File: src/rtl/proc_pkg.sv
// Shared definitions for the processor control path: sequencer state
// encoding, default phase geometry and the names of the datapath phases.
package proc_pkg;

    // Default phase geometry of one instruction.
    localparam int NUM_PHASES_DEF  = 5;
    localparam int PHASE_W_DEF     = 3;
    localparam int SYNC_STAGES_DEF = 2;

    // Datapath stage that each phase index drives.
    localparam int PH_FETCH  = 0;
    localparam int PH_DECODE = 1;
    localparam int PH_EXEC   = 2;
    localparam int PH_MEM    = 3;
    localparam int PH_WB     = 4;

    // Sequencer run state.
    typedef enum logic [1:0] {
        ST_IDLE   = 2'd0,
        ST_RUN    = 2'd1,
        ST_STEP   = 2'd2,
        ST_HALTED = 2'd3
    } state_t;

endpackage

File: src/rtl/phase_sequencer_exec_edge_sync.sv
// Button input conditioner: a SYNC_STAGES flop synchronizer followed by a
// rising-edge detector. Every flop resets to 1, so a button that is already
// held down when reset is released is treated as "old news" and produces no
// pulse until it has been released and pressed again.
module exec_edge_sync #(
    parameter int SYNC_STAGES = 2
) (
    input  logic clock,
    input  logic reset,
    input  logic din,
    output logic pulse
);

    logic [SYNC_STAGES-1:0] sync_q;
    logic                   prev_q;

    // Shift the raw input through the synchronizer and remember the last
    // synchronized level for edge detection.
    always_ff @(posedge clock or posedge reset) begin
        if (reset) begin
            sync_q <= '1;
            prev_q <= 1'b1;
        end else begin
            sync_q <= {sync_q[SYNC_STAGES-2:0], din};
            prev_q <= sync_q[SYNC_STAGES-1];
        end
    end

    // Single-cycle pulse on a synchronized 0 -> 1 transition.
    always_comb begin
        pulse = sync_q[SYNC_STAGES-1] & ~prev_q;
    end

endmodule

File: src/rtl/phase_sequencer.sv
// Instruction phase sequencer. Steps the datapath through NUM_PHASES phases
// per instruction with one-hot phase enables, and applies the front-panel
// run / stop / single-step policy plus the datapath halt flag. Run-state
// changes only happen at an instruction boundary (the last, unstalled phase),
// so an instruction is never cut short except by reset.
module phase_sequencer
    import proc_pkg::*;
#(
    parameter int NUM_PHASES  = NUM_PHASES_DEF,
    parameter int PHASE_W     = PHASE_W_DEF,
    parameter int SYNC_STAGES = SYNC_STAGES_DEF
) (
    input  logic                  clock,
    input  logic                  reset,
    input  logic                  exec,
    input  logic                  step_mode,
    input  logic                  halt,
    input  logic                  stall,
    output logic [PHASE_W-1:0]    phase,
    output logic [NUM_PHASES-1:0] phase_en,
    output logic                  instr_done,
    output logic                  running,
    output logic                  halted,
    output state_t                state_dbg
);

    localparam logic [PHASE_W-1:0] LAST_PHASE = PHASE_W'(NUM_PHASES - 1);

    state_t               state_q, state_d;
    logic [PHASE_W-1:0]   phase_q, phase_d;
    logic                 pause_q, pause_d;
    logic                 exec_pulse;
    logic                 active;
    logic                 last;

    exec_edge_sync #(
        .SYNC_STAGES(SYNC_STAGES)
    ) u_exec_sync (
        .clock (clock),
        .reset (reset),
        .din   (exec),
        .pulse (exec_pulse)
    );

    // A phase is "active" when the sequencer is executing and the datapath
    // is not requesting a wait; the boundary is the last active phase.
    always_comb begin
        active = ((state_q == ST_RUN) || (state_q == ST_STEP)) && !stall;
        last   = active && (phase_q == LAST_PHASE);
    end

    // State, phase counter and pending-pause registers.
    always_ff @(posedge clock or posedge reset) begin
        if (reset) begin
            state_q <= ST_IDLE;
            phase_q <= '0;
            pause_q <= 1'b0;
        end else begin
            state_q <= state_d;
            phase_q <= phase_d;
            pause_q <= pause_d;
        end
    end

    // Next-state, phase advance and pause-request bookkeeping.
    always_comb begin
        state_d = state_q;
        phase_d = phase_q;
        pause_d = pause_q;

        if (active) begin
            phase_d = last ? '0 : phase_q + PHASE_W'(1);
        end

        case (state_q)
            ST_IDLE: begin
                // step_mode only matters at the moment execution starts.
                phase_d = '0;
                pause_d = 1'b0;
                if (exec_pulse) begin
                    state_d = step_mode ? ST_STEP : ST_RUN;
                end
            end
            ST_RUN: begin
                if (last) begin
                    // Halt beats a pending pause; a press landing on the
                    // boundary cycle counts for this boundary.
                    pause_d = 1'b0;
                    if (halt) begin
                        state_d = ST_HALTED;
                    end else if (pause_q || exec_pulse) begin
                        state_d = ST_IDLE;
                    end
                end else if (exec_pulse) begin
                    pause_d = 1'b1;
                end
            end
            ST_STEP: begin
                if (last) begin
                    state_d = halt ? ST_HALTED : ST_IDLE;
                end
            end
            ST_HALTED: begin
                phase_d = '0;
                pause_d = 1'b0;
            end
            default: begin
                state_d = ST_IDLE;
                phase_d = '0;
                pause_d = 1'b0;
            end
        endcase
    end

    // Datapath-facing outputs decoded from the current state and phase.
    always_comb begin
        phase_en = '0;
        for (int i = 0; i < NUM_PHASES; i++) begin
            phase_en[i] = active && (phase_q == PHASE_W'(i));
        end
        phase      = phase_q;
        instr_done = last;
        running    = (state_q == ST_RUN) || (state_q == ST_STEP);
        halted     = (state_q == ST_HALTED);
        state_dbg  = state_q;
    end

endmodule

File: config.mk
export PLATFORM = ihp-sg13g2
export DESIGN_NAME = phase_sequencer
export DESIGN_NICKNAME = d
export VERILOG_FILES = /design/src/rtl/proc_pkg.sv /design/src/rtl/phase_sequencer_exec_edge_sync.sv /design/src/rtl/phase_sequencer.sv
export SDC_FILE = /design/constraint.sdc
export NUM_CORES = 1
export LEC_CHECK = 0
export BUFFER_PORTS_ARGS = -buffer_cell sg13g2_buf_2
export CORE_AREA = 20 20 83 86
export DETAILED_ROUTE_END_ITERATION = 12
export DIE_AREA = 0 0 103 106
export PLACE_DENSITY = 0.45
export SYNTH_ARGS = -nofsm -noshare
export SYNTH_HDL_FRONTEND = slang
export SYNTH_HIERARCHICAL = 1
export SYNTH_SLANG_ARGS = --single-unit
File: constraint.sdc
create_clock -name clock -period 0.9 [get_ports clock]
set_clock_uncertainty 0.1 [all_clocks]
set_input_delay 0 -clock clock [delete_from_list [all_inputs] [get_ports clock]]
set_output_delay 0 -clock clock [all_outputs]
set_load 0.005 [all_outputs]
==> impl_metrics.ini, run 1 <==
[floorplan]
placeableCoreArea_sq_um = 3770
ios = 19
die_w_microns = 103
placementRows = 16
initial_core_util = 0.267
die_h_microns = 106
die_area_sq_um = 10900
tapCellCount = 0

[critical_path]
reg2reg_depth = 5
worstPathCellList = xnor2_1 -> buf_8 -> inv_4 -> nand3b_1 -> nor3_2 -> buf_2
cp.depth = 6
start_kind = flop
worstReg2RegStart = state_dbg[1]
critPathCaptureType = primary output
arrival_ns = 0.91
startpoint = state_dbg[0]
worstSetupEndpoint = phase_en[1]
critical_path.max_fanout = 3
r2r-end = pause_q
path_delay_family = simple AND/OR/NAND/NOR gates
r2r_slack_ns = -0.01
max_stage_delay_ns = 0.19
required_ns = 0.80
crit_type = reg2out
critical_path.slowest_cell = dfrbpq_2
crit_buf_inv = 3

[sta]
worst_slack_ns = -0.112
setup_viol_count_final = 7
report.final.hold_viol_count = 3
fin_crit_sh = 1.12
fmax_mhz = 988
slew_viol_final = 0
drv_fanout = 0
slew_headroom = 0.925
min_period_ns = 1.01
whs_ns = -0.00179
rsz0062_at_grt = yes
worst_pin_slew_ns = 0.188

[routing]
wl_per_cell_microns = 21.5
postRouteAntennaNets = 0
viasPerCell = 5.24
drc_errors = 0
drt_iter0_markers = 36
vias = 529
wirelength_microns = 2170
firstDrtPassIters = 4

[finish]
final_area_sq_um = 1410
fin_util = 0.373
diodes = 0
area_growth_pct = 39.8
nets = 108
drive_gt1_frac = 0.406
fin_cells = 101

[power]
p_leak_nw = 154
power_density_nw_per_um2 = 1340
peakVddDrop_uv = 9460

[logic_synthesis]
syn_avg_cell_area_sq_um = 15.7
ys_seq_area_frac = 0.438
netlist-cell-type-count = 25
synthesis.area_sq_um = 1010
yosys_warnings = 4
syn_inst = 64
synth_nets = 70
ys_ff_latch = 9

[worst_hold_path]
min_path_type = in2async

[placed_design]
gp_congestion = 0.498
place_inst = 87
io_buffers = 18
dpl_cell_area_sq_um = 1190
dp_hpwl_microns = 1690
pre_cts_ws_ns = 0.0122

[run_status]
status = complete, but fails checks
violations = negative hold slack, negative setup slack

[clocking]
insertion_delay_ns = 0.15
clockRootBuffer = buf_2
clock_sinks = 9
cts_inserted_buffers = 3
clkSlewWorstSetupHoldPaths_ns = 0.05
cts_tree = built
htree_levels = 1
clockBufferDepth = 2

[job]
cap_violations = 0

[global_route]
grt_pass1_vias = 593
grt_pass1_wl_microns = 3600
grt_antenna_before_repair = 0
overflow = 0
grt_max_degree = 9
track_usage = 0.0300
==> metrics by stage <==
stage               setup TNS (ns)  total power (W)
global route                 -1.15          0.00203
floorplan                        0          0.00115
finish                      -0.547          0.00189
global placement           -0.0102          0.00141
detailed placement               0          0.00141
CTS                         -0.633          0.00179
==> routing by layer <==
layer / global-route usage / wire (microns)
Metal2: 0.0832 / 1200
Metal3: 0.0428 / 963
Metal4: 0 / 3
Metal5: 0 / 0
==> worst min path at each step <==
stage                     cells after the start  startpoint                    end
after floorplan                               1        exec  u_exec_sync/sync_q[0]
after global placement                        2        exec  u_exec_sync/sync_q[0]
after detailed placement                      2        exec  u_exec_sync/sync_q[0]
after CTS                                     2       reset  u_exec_sync/sync_q[1]
after global routing                          2       reset  u_exec_sync/sync_q[1]
final                                         2       reset  u_exec_sync/sync_q[1]
==> cell usage in the layout, fill, tap and decap left out, drive strengths merged, types with 2 or more instances in the layout <==
master,n
nor2b,8
dlygate4sd3,3
a21o,2
a21oi,3
nor3,4
nor4,2
dfrbpq,9
and2,4
nor2,2
or3,2
nand4,3
buf,38
inv,7
a22oi,2
o21ai,2
nand2b,4
xnor2,2
==> sequential cells by signal (all words and copies together) (netlist names) <==
name / count
u_exec_sync/sync_q: 2
u_exec_sync/prev_q: 1
pause_q: 1
state_dbg: 2
phase: 3
==> cells in the mapped netlist <==
cell type / count / area (sq um)
buf_8: 2 / 47.2
or3_2: 1 / 14.5
dfrbpq_1: 9 / 441
inv_2: 1 / 7.26
nand2_1: 1 / 7.26
o21ai_1: 2 / 18.1
nand4_1: 3 / 32.7
a21o_1: 2 / 25.4
and2_1: 4 / 36.3
buf_4: 2 / 29.0
nor2b_2: 1 / 12.7
xnor2_1: 2 / 29.0
a21oi_1: 3 / 27.2
inv_1: 5 / 27.2
nor3_1: 4 / 36.3
nor2b_1: 7 / 63.5
a22oi_1: 2 / 21.7
a221oi_1: 1 / 14.5
nor4_1: 2 / 21.8
nand3b_1: 1 / 12.7
nand2b_1: 4 / 36.3
nor2_1: 2 / 14.5
or2_2: 1 / 10.9
buf_1: 1 / 7.26
or3_1: 1 / 12.7
==> where the power goes <==
part	total [W]	switching, W	internal (W)
Combinational	0.00104	0.000440	0.000600
Sequential	0.000703	0.0000381	0.000665
Clock	0.000148	0.0000784	0.0000693
==> area by class of cell <==
type	instances	area, sq um
fill	254	2370
clock buffer	3	27.2
inverter	6	38.1
sequential	9	445
multi-input combinational	44	483
timing repair buffer	38	410
clock inverter	1	5.44
==> cell families (layout without fill, tap and decap cells) <==
logic type | Yosys count | in the layout | synth area share
xor gates and xnor gates | 2 | 2 | 0.0288
DFF | 9 | 9 | 0.438
AOI/OAI and AO/OA | 10 | 10 | 0.106
and+or+nand+nor | 32 | 32 | 0.310
buffers and inverters | 11 | 48 | 0.117
==> timing repair <==
action,CTS,global route
resized for setup,7,10
setup endpoints to repair,7,12
hold endpoints to repair,2,0
cloned,0,0
hold buffers,3,0
pin swaps,4,2
setup buffers,7,1
Power figures use the tool's default switching activity.
==> run 2, diff against run 1 <==
Settings changed: RECOVER_POWER set to 25.
==> impl_metrics.ini, run 2 (synthesis gave the netlist of run 1 again) <==
[run_status]
status = complete, but fails checks
violations = negative hold slack, negative setup slack

[global_route]
track_usage = 0.0300
grt_max_degree = 9
grt_pass1_vias = 593
grt_antenna_before_repair = 0
grt_pass1_wl_microns = 3600
overflow = 0

[routing]
drc_errors = 0
postRouteAntennaNets = 0
wirelength_microns = 2170
viasPerCell = 5.26
drt_iter0_markers = 31
firstDrtPassIters = 4
vias = 531
wl_per_cell_microns = 21.5

[power]
pwr-share-comb = 0.550
p_int_w = 0.00133
peakVddDrop_uv = 9460
seqPwrFrac = 0.372
p_sw_frac = 0.295
p_switching_w = 0.000557
power_density_nw_per_um2 = 1340
pwr-share-clk = 0.078
p_leak_nw = 154

[floorplan]
placeableCoreArea_sq_um = 3770
initial_core_util = 0.267
placementRows = 16
die_area_sq_um = 10900
die_w_microns = 103
ios = 19
die_h_microns = 106
tapCellCount = 0

[critical_path]
required_ns = 0.80
crit_type = reg2out
worstReg2RegStart = state_dbg[1]
reg2reg_depth = 5
arrival_ns = 0.91
startpoint = state_dbg[0]
critPathCaptureType = primary output
critical_path.max_fanout = 3
start_kind = flop

[finish]
layout_common_cells = buf_2, buf_1, nor2b_1, dfrbpq_1, inv_1
final_common_cell = buf_2
largest_reg_flops = 3
area_growth_pct = 39.6
fillers = 255
drive_gt1_frac = 0.396
diodes = 0
nets = 108

[sta]
rsz0062_at_grt = yes
final.setup.tns_ns = -0.547
drv_fanout = 0
fmax_mhz = 988
report.final.hold_viol_count = 3
slew_viol_final = 0
min_period_ns = 1.01
fin_crit_sh = 1.12
whs_ns = -0.00128
setup_viol_count_final = 7
worst_pin_slew_ns = 0.188
slew_headroom = 0.925
worst_slack_ns = -0.112

[placed_design]
pre_cts_ws_ns = 0.0122
io_buffers = 18
dp_hpwl_microns = 1690
gp_congestion = 0.498

[job]
cap_violations = 0

[worst_hold_path]
min_path_type = in2async

[clocking]
cts_tree = built
htree_levels = 1
clockRootBuffer = buf_2
clockBufferDepth = 2
cts_inserted_buffers = 3
clkSlewWorstSetupHoldPaths_ns = 0.05
insertion_delay_ns = 0.15
clock_sinks = 9
[run 2: cell types whose count changed in the layout (fill, tap and decap cells not counted)]
cell | previous run | this run
buf_1 | 8 | 9
buf_2 | 26 | 25
[run 2: layout make-up]
| class | instances | area [sq um] | share of cell area |
|---|---|---|---|
| Clock buffer | 3 | 27.2 | 0.0194 |
| Clock inverter | 1 | 5.44 | 0.00387 |
| Inverter | 6 | 38.1 | 0.0271 |
| Multi-Input combinational cell | 44 | 483 | 0.343 |
| Sequential cell | 9 | 445 | 0.316 |
| Timing Repair Buffer | 38 | 408 | 0.290 |
[run 2: timing repair]
item,in CTS,in global routing
setup buffers,7,1
endpoints found under the hold margin,2,0
gates resized for setup,7,10
pin swaps,4,2
endpoints found under the setup margin,7,12
hold buffers,3,0
[run 2: metrics by stage]
stage / hold slack (ns) / utilization / power, W / std cells / area, sq um
final: -0.00128 / 0.373 / 0.00189 / 101 / 1410
after global routing: 0.0126 / 0.373 / 0.00203 / 101 / 1410
after CTS: 0.000523 / 0.365 / 0.00179 / 101 / 1380
after detailed placement: 0.0103 / 0.316 / 0.00141 / 87 / 1190
after global placement: 0.00751 / 0.316 / 0.00141 / 87 / 1190
after floorplan: -0.0492 / - / 0.00115 / 64 / 1010
[run 2: final timing paths]
| check | to | slack, ns |
|---|---|---|
| setup / recovery | phase_en[1] | -0.11 |
| setup reg to reg | pause_q | -0.01 |
| hold / removal | u_exec_sync/sync_q[1] | -0.001 |
| hold reg to reg | u_exec_sync/sync_q[1] | 0.10 |
| min in group clock | state_dbg[0] | 0.03 |
| max in group asynchronous | pause_q | 0.61 |
[run 2: power by group through the flow]
stage / logic [W] / clock network [W] / registers (W)
2_1_floorplan: 0.000435 / 0 / 0.000714
3_3_place_gp: 0.000696 / 0 / 0.000717
3_5_place_dp: 0.000691 / 0 / 0.000717
4_1_cts: 0.000937 / 0.000153 / 0.000704
5_1_grt: 0.00115 / 0.000164 / 0.000709
6_report: 0.00104 / 0.000148 / 0.000703
[run 2: metal layers]
layer	wire [microns]	track usage	vias up
Metal4	3	0	0
Metal1	-	-	295
Metal3	967	0.0428	2
Metal2	1200	0.0832	234
Metal5	0	0	-
[run 2: worst max-delay path, cell delays in order (launching register included)]
cell,delay [ns]
dfrbpq_2,0.19
xnor2_1,0.11
buf_8,0.10
inv_4,0.02
nand3b_1,0.12
nor3_2,0.12
buf_2,0.10
==> run 3, diff against run 2 <==
Settings changed: ABC_AREA set to 1, PLACE_DENSITY 0.45 to 0.42.
==> impl_metrics.ini, run 3 <==
[critical_path]
start_kind = flop
crit_type = reg2out
arrival_ns = 0.87
critical_path.max_fanout = 4
critPathCaptureType = primary output
required_ns = 0.80

[finish]
nets = 114
final_area_sq_um = 1400
drive_gt1_frac = 0.505
diodes = 0
fin_util = 0.370
multiInputGateArea_sq_um = 499
fillers = 259
layout_common_cells = buf_2, buf_1, inv_1
area_growth_pct = 53.2
largest_reg_flops = 3
final_common_cell = buf_2
regArea_sq_um = 445

[sta]
fmax_mhz = 1030
slew_viol_final = 0
min_period_ns = 0.969
report.final.hold_viol_count = 0
setup_viol_count_final = 10
slew_headroom = 0.929
rsz0062_at_grt = yes
whs_ns = 0.00220
fin_crit_sh = 1.08
drv_fanout = 0
worst_pin_slew_ns = 0.178
worst_slack_ns = -0.0685

[logic_synthesis]
synth.area.top_cells = dfrbpq_1, nand2_1, inv_1
netlist-cell-type-count = 17
yosysTopAreaCell = dfrbpq_1
synthesis.area_sq_um = 911
synth.most_common_cell = nand2_1
yosys_warnings = 4
syn_inst = 66
synth_top_cells_by_count = nand2_1, inv_1, dfrbpq_1, nor3_1
yosys.area.top_type_share = 0.484
synth_nets = 72
synthFlopType = dfrbpq_1
ys_ff_latch = 9
ys_seq_area_frac = 0.484
syn_avg_cell_area_sq_um = 13.8

[floorplan]
die_w_microns = 103
tapCellCount = 0
die_h_microns = 106
placementRows = 16
initial_core_util = 0.241
die_area_sq_um = 10900
ios = 19
placeableCoreArea_sq_um = 3770

[global_route]
track_usage = 0.0280
grt_pass1_wl_microns = 3360
grt_antenna_before_repair = 0
grt_pass1_vias = 563
overflow = 0
grt_max_degree = 8

[placed_design]
io_buffers = 18
dp_hpwl_microns = 1610
pre_cts_ws_ns = -0.0422
gp_congestion = 0.517
dpl_cell_area_sq_um = 1180

[routing]
vias = 528
wirelength_microns = 2040
drt_iter0_markers = 7
wl_per_cell_microns = 19.1
viasPerCell = 4.93
postRouteAntennaNets = 0
firstDrtPassIters = 3
drc_errors = 0

[power]
pwr-share-clk = 0.085
power_density_nw_per_um2 = 1280
p_sw_frac = 0.343
peakVddDrop_uv = 7540
p_switching_w = 0.000614
pwr-share-comb = 0.515
p_int_w = 0.00118
seqPwrFrac = 0.400
p_leak_nw = 152

[clocking]
cts_inserted_buffers = 3
clock_sinks = 9
clockRootBuffer = buf_2
clkSlewWorstSetupHoldPaths_ns = 0.05
cts_tree = built
insertion_delay_ns = 0.15
htree_levels = 1
clockBufferDepth = 2

[worst_hold_path]
min_path_type = in2reg

[run_status]
violations = negative setup slack
status = complete, but fails checks

[job]
cap_violations = 0
## run 3: what timing repair did
action / CTS / global route
hold endpoints to repair: 5 / 0
setup buffers: 4 / 2
pin swaps: 3 / 6
setup endpoints to repair: 11 / 13
gates resized for setup: 6 / 18
hold buffers: 3 / 0
## run 3: power groups by stage
stage	registers (W)	clock network [W]	logic [W]
global route	0.000723	0.000173	0.00104
floorplan	0.000746	0	0.000347
detailed placement	0.000721	0	0.000752
global placement	0.000723	0	0.000746
CTS	0.000716	0.000157	0.000832
finish	0.000716	0.000152	0.000923
## run 3: worst max-delay path, stage by stage, from the launching register on
cell and delay [ns]:
dfrbpq_2 0.21, xnor2_1 0.13, nor2_2 0.11, inv_2 0.07
nor4_2 0.09, buf_2 0.11
## run 3: routing by layer
metal / GRT usage / up-vias / routed length, microns / share of wire
Metal5: 0 / - / 0 / 0
Metal4: 0 / 0 / 0 / 0
Metal3: 0.0448 / 0 / 973 / 0.48
Metal2: 0.0713 / 231 / 1070 / 0.52
Metal1: - / 297 / - / -
## run 3: path summary, 6_finish.rpt
| kind | cells past startpoint | slack (ns) | end | startpoint |
|---|---|---|---|---|
| max | 5 | -0.07 | phase_en[1] | state_dbg[1] |
| min | 3 | 0.002 | pause_q | stall |
| max reg2reg | 6 | -0.07 | phase[0] | state_dbg[1] |
| min reg2reg | 0 | 0.10 | u_exec_sync/sync_q[1] | u_exec_sync/sync_q[0] |
| max in group asynchronous | 3 | 0.23 | state_dbg[0] | reset |
| min in group asynchronous | 3 | 0.37 | u_exec_sync/sync_q[0] | reset |
## run 3: stage by stage
step / setup TNS [ns] / power (W) / instances
3_5_place_dp: -0.209 / 0.00147 / 97
4_1_cts: -0.602 / 0.00171 / 107
6_report: -0.416 / 0.00179 / 107
2_1_floorplan: 0 / 0.00109 / 66
5_1_grt: -1.38 / 0.00194 / 107
3_3_place_gp: -0.106 / 0.00147 / 97
## run 3: logic make-up (layout without fill, tap and decap cells)
group,Yosys count,after routing,synth area share
DFF,9,9,0.484
xor gates and xnor gates,2,2,0.0319
buffers and inverters,13,54,0.0817
and+or+nand+nor,37,37,0.351
AOI/OAI and AO/OA,5,5,0.0518
## run 3: area by class of cell
cell class                 instances  share of cell area
clock buffer                       3              0.0195
clock inverter                     1             0.00390
inverter                          12              0.0494
multi-input combinational         44               0.358
sequential                         9               0.319
timing repair buffer              38               0.251
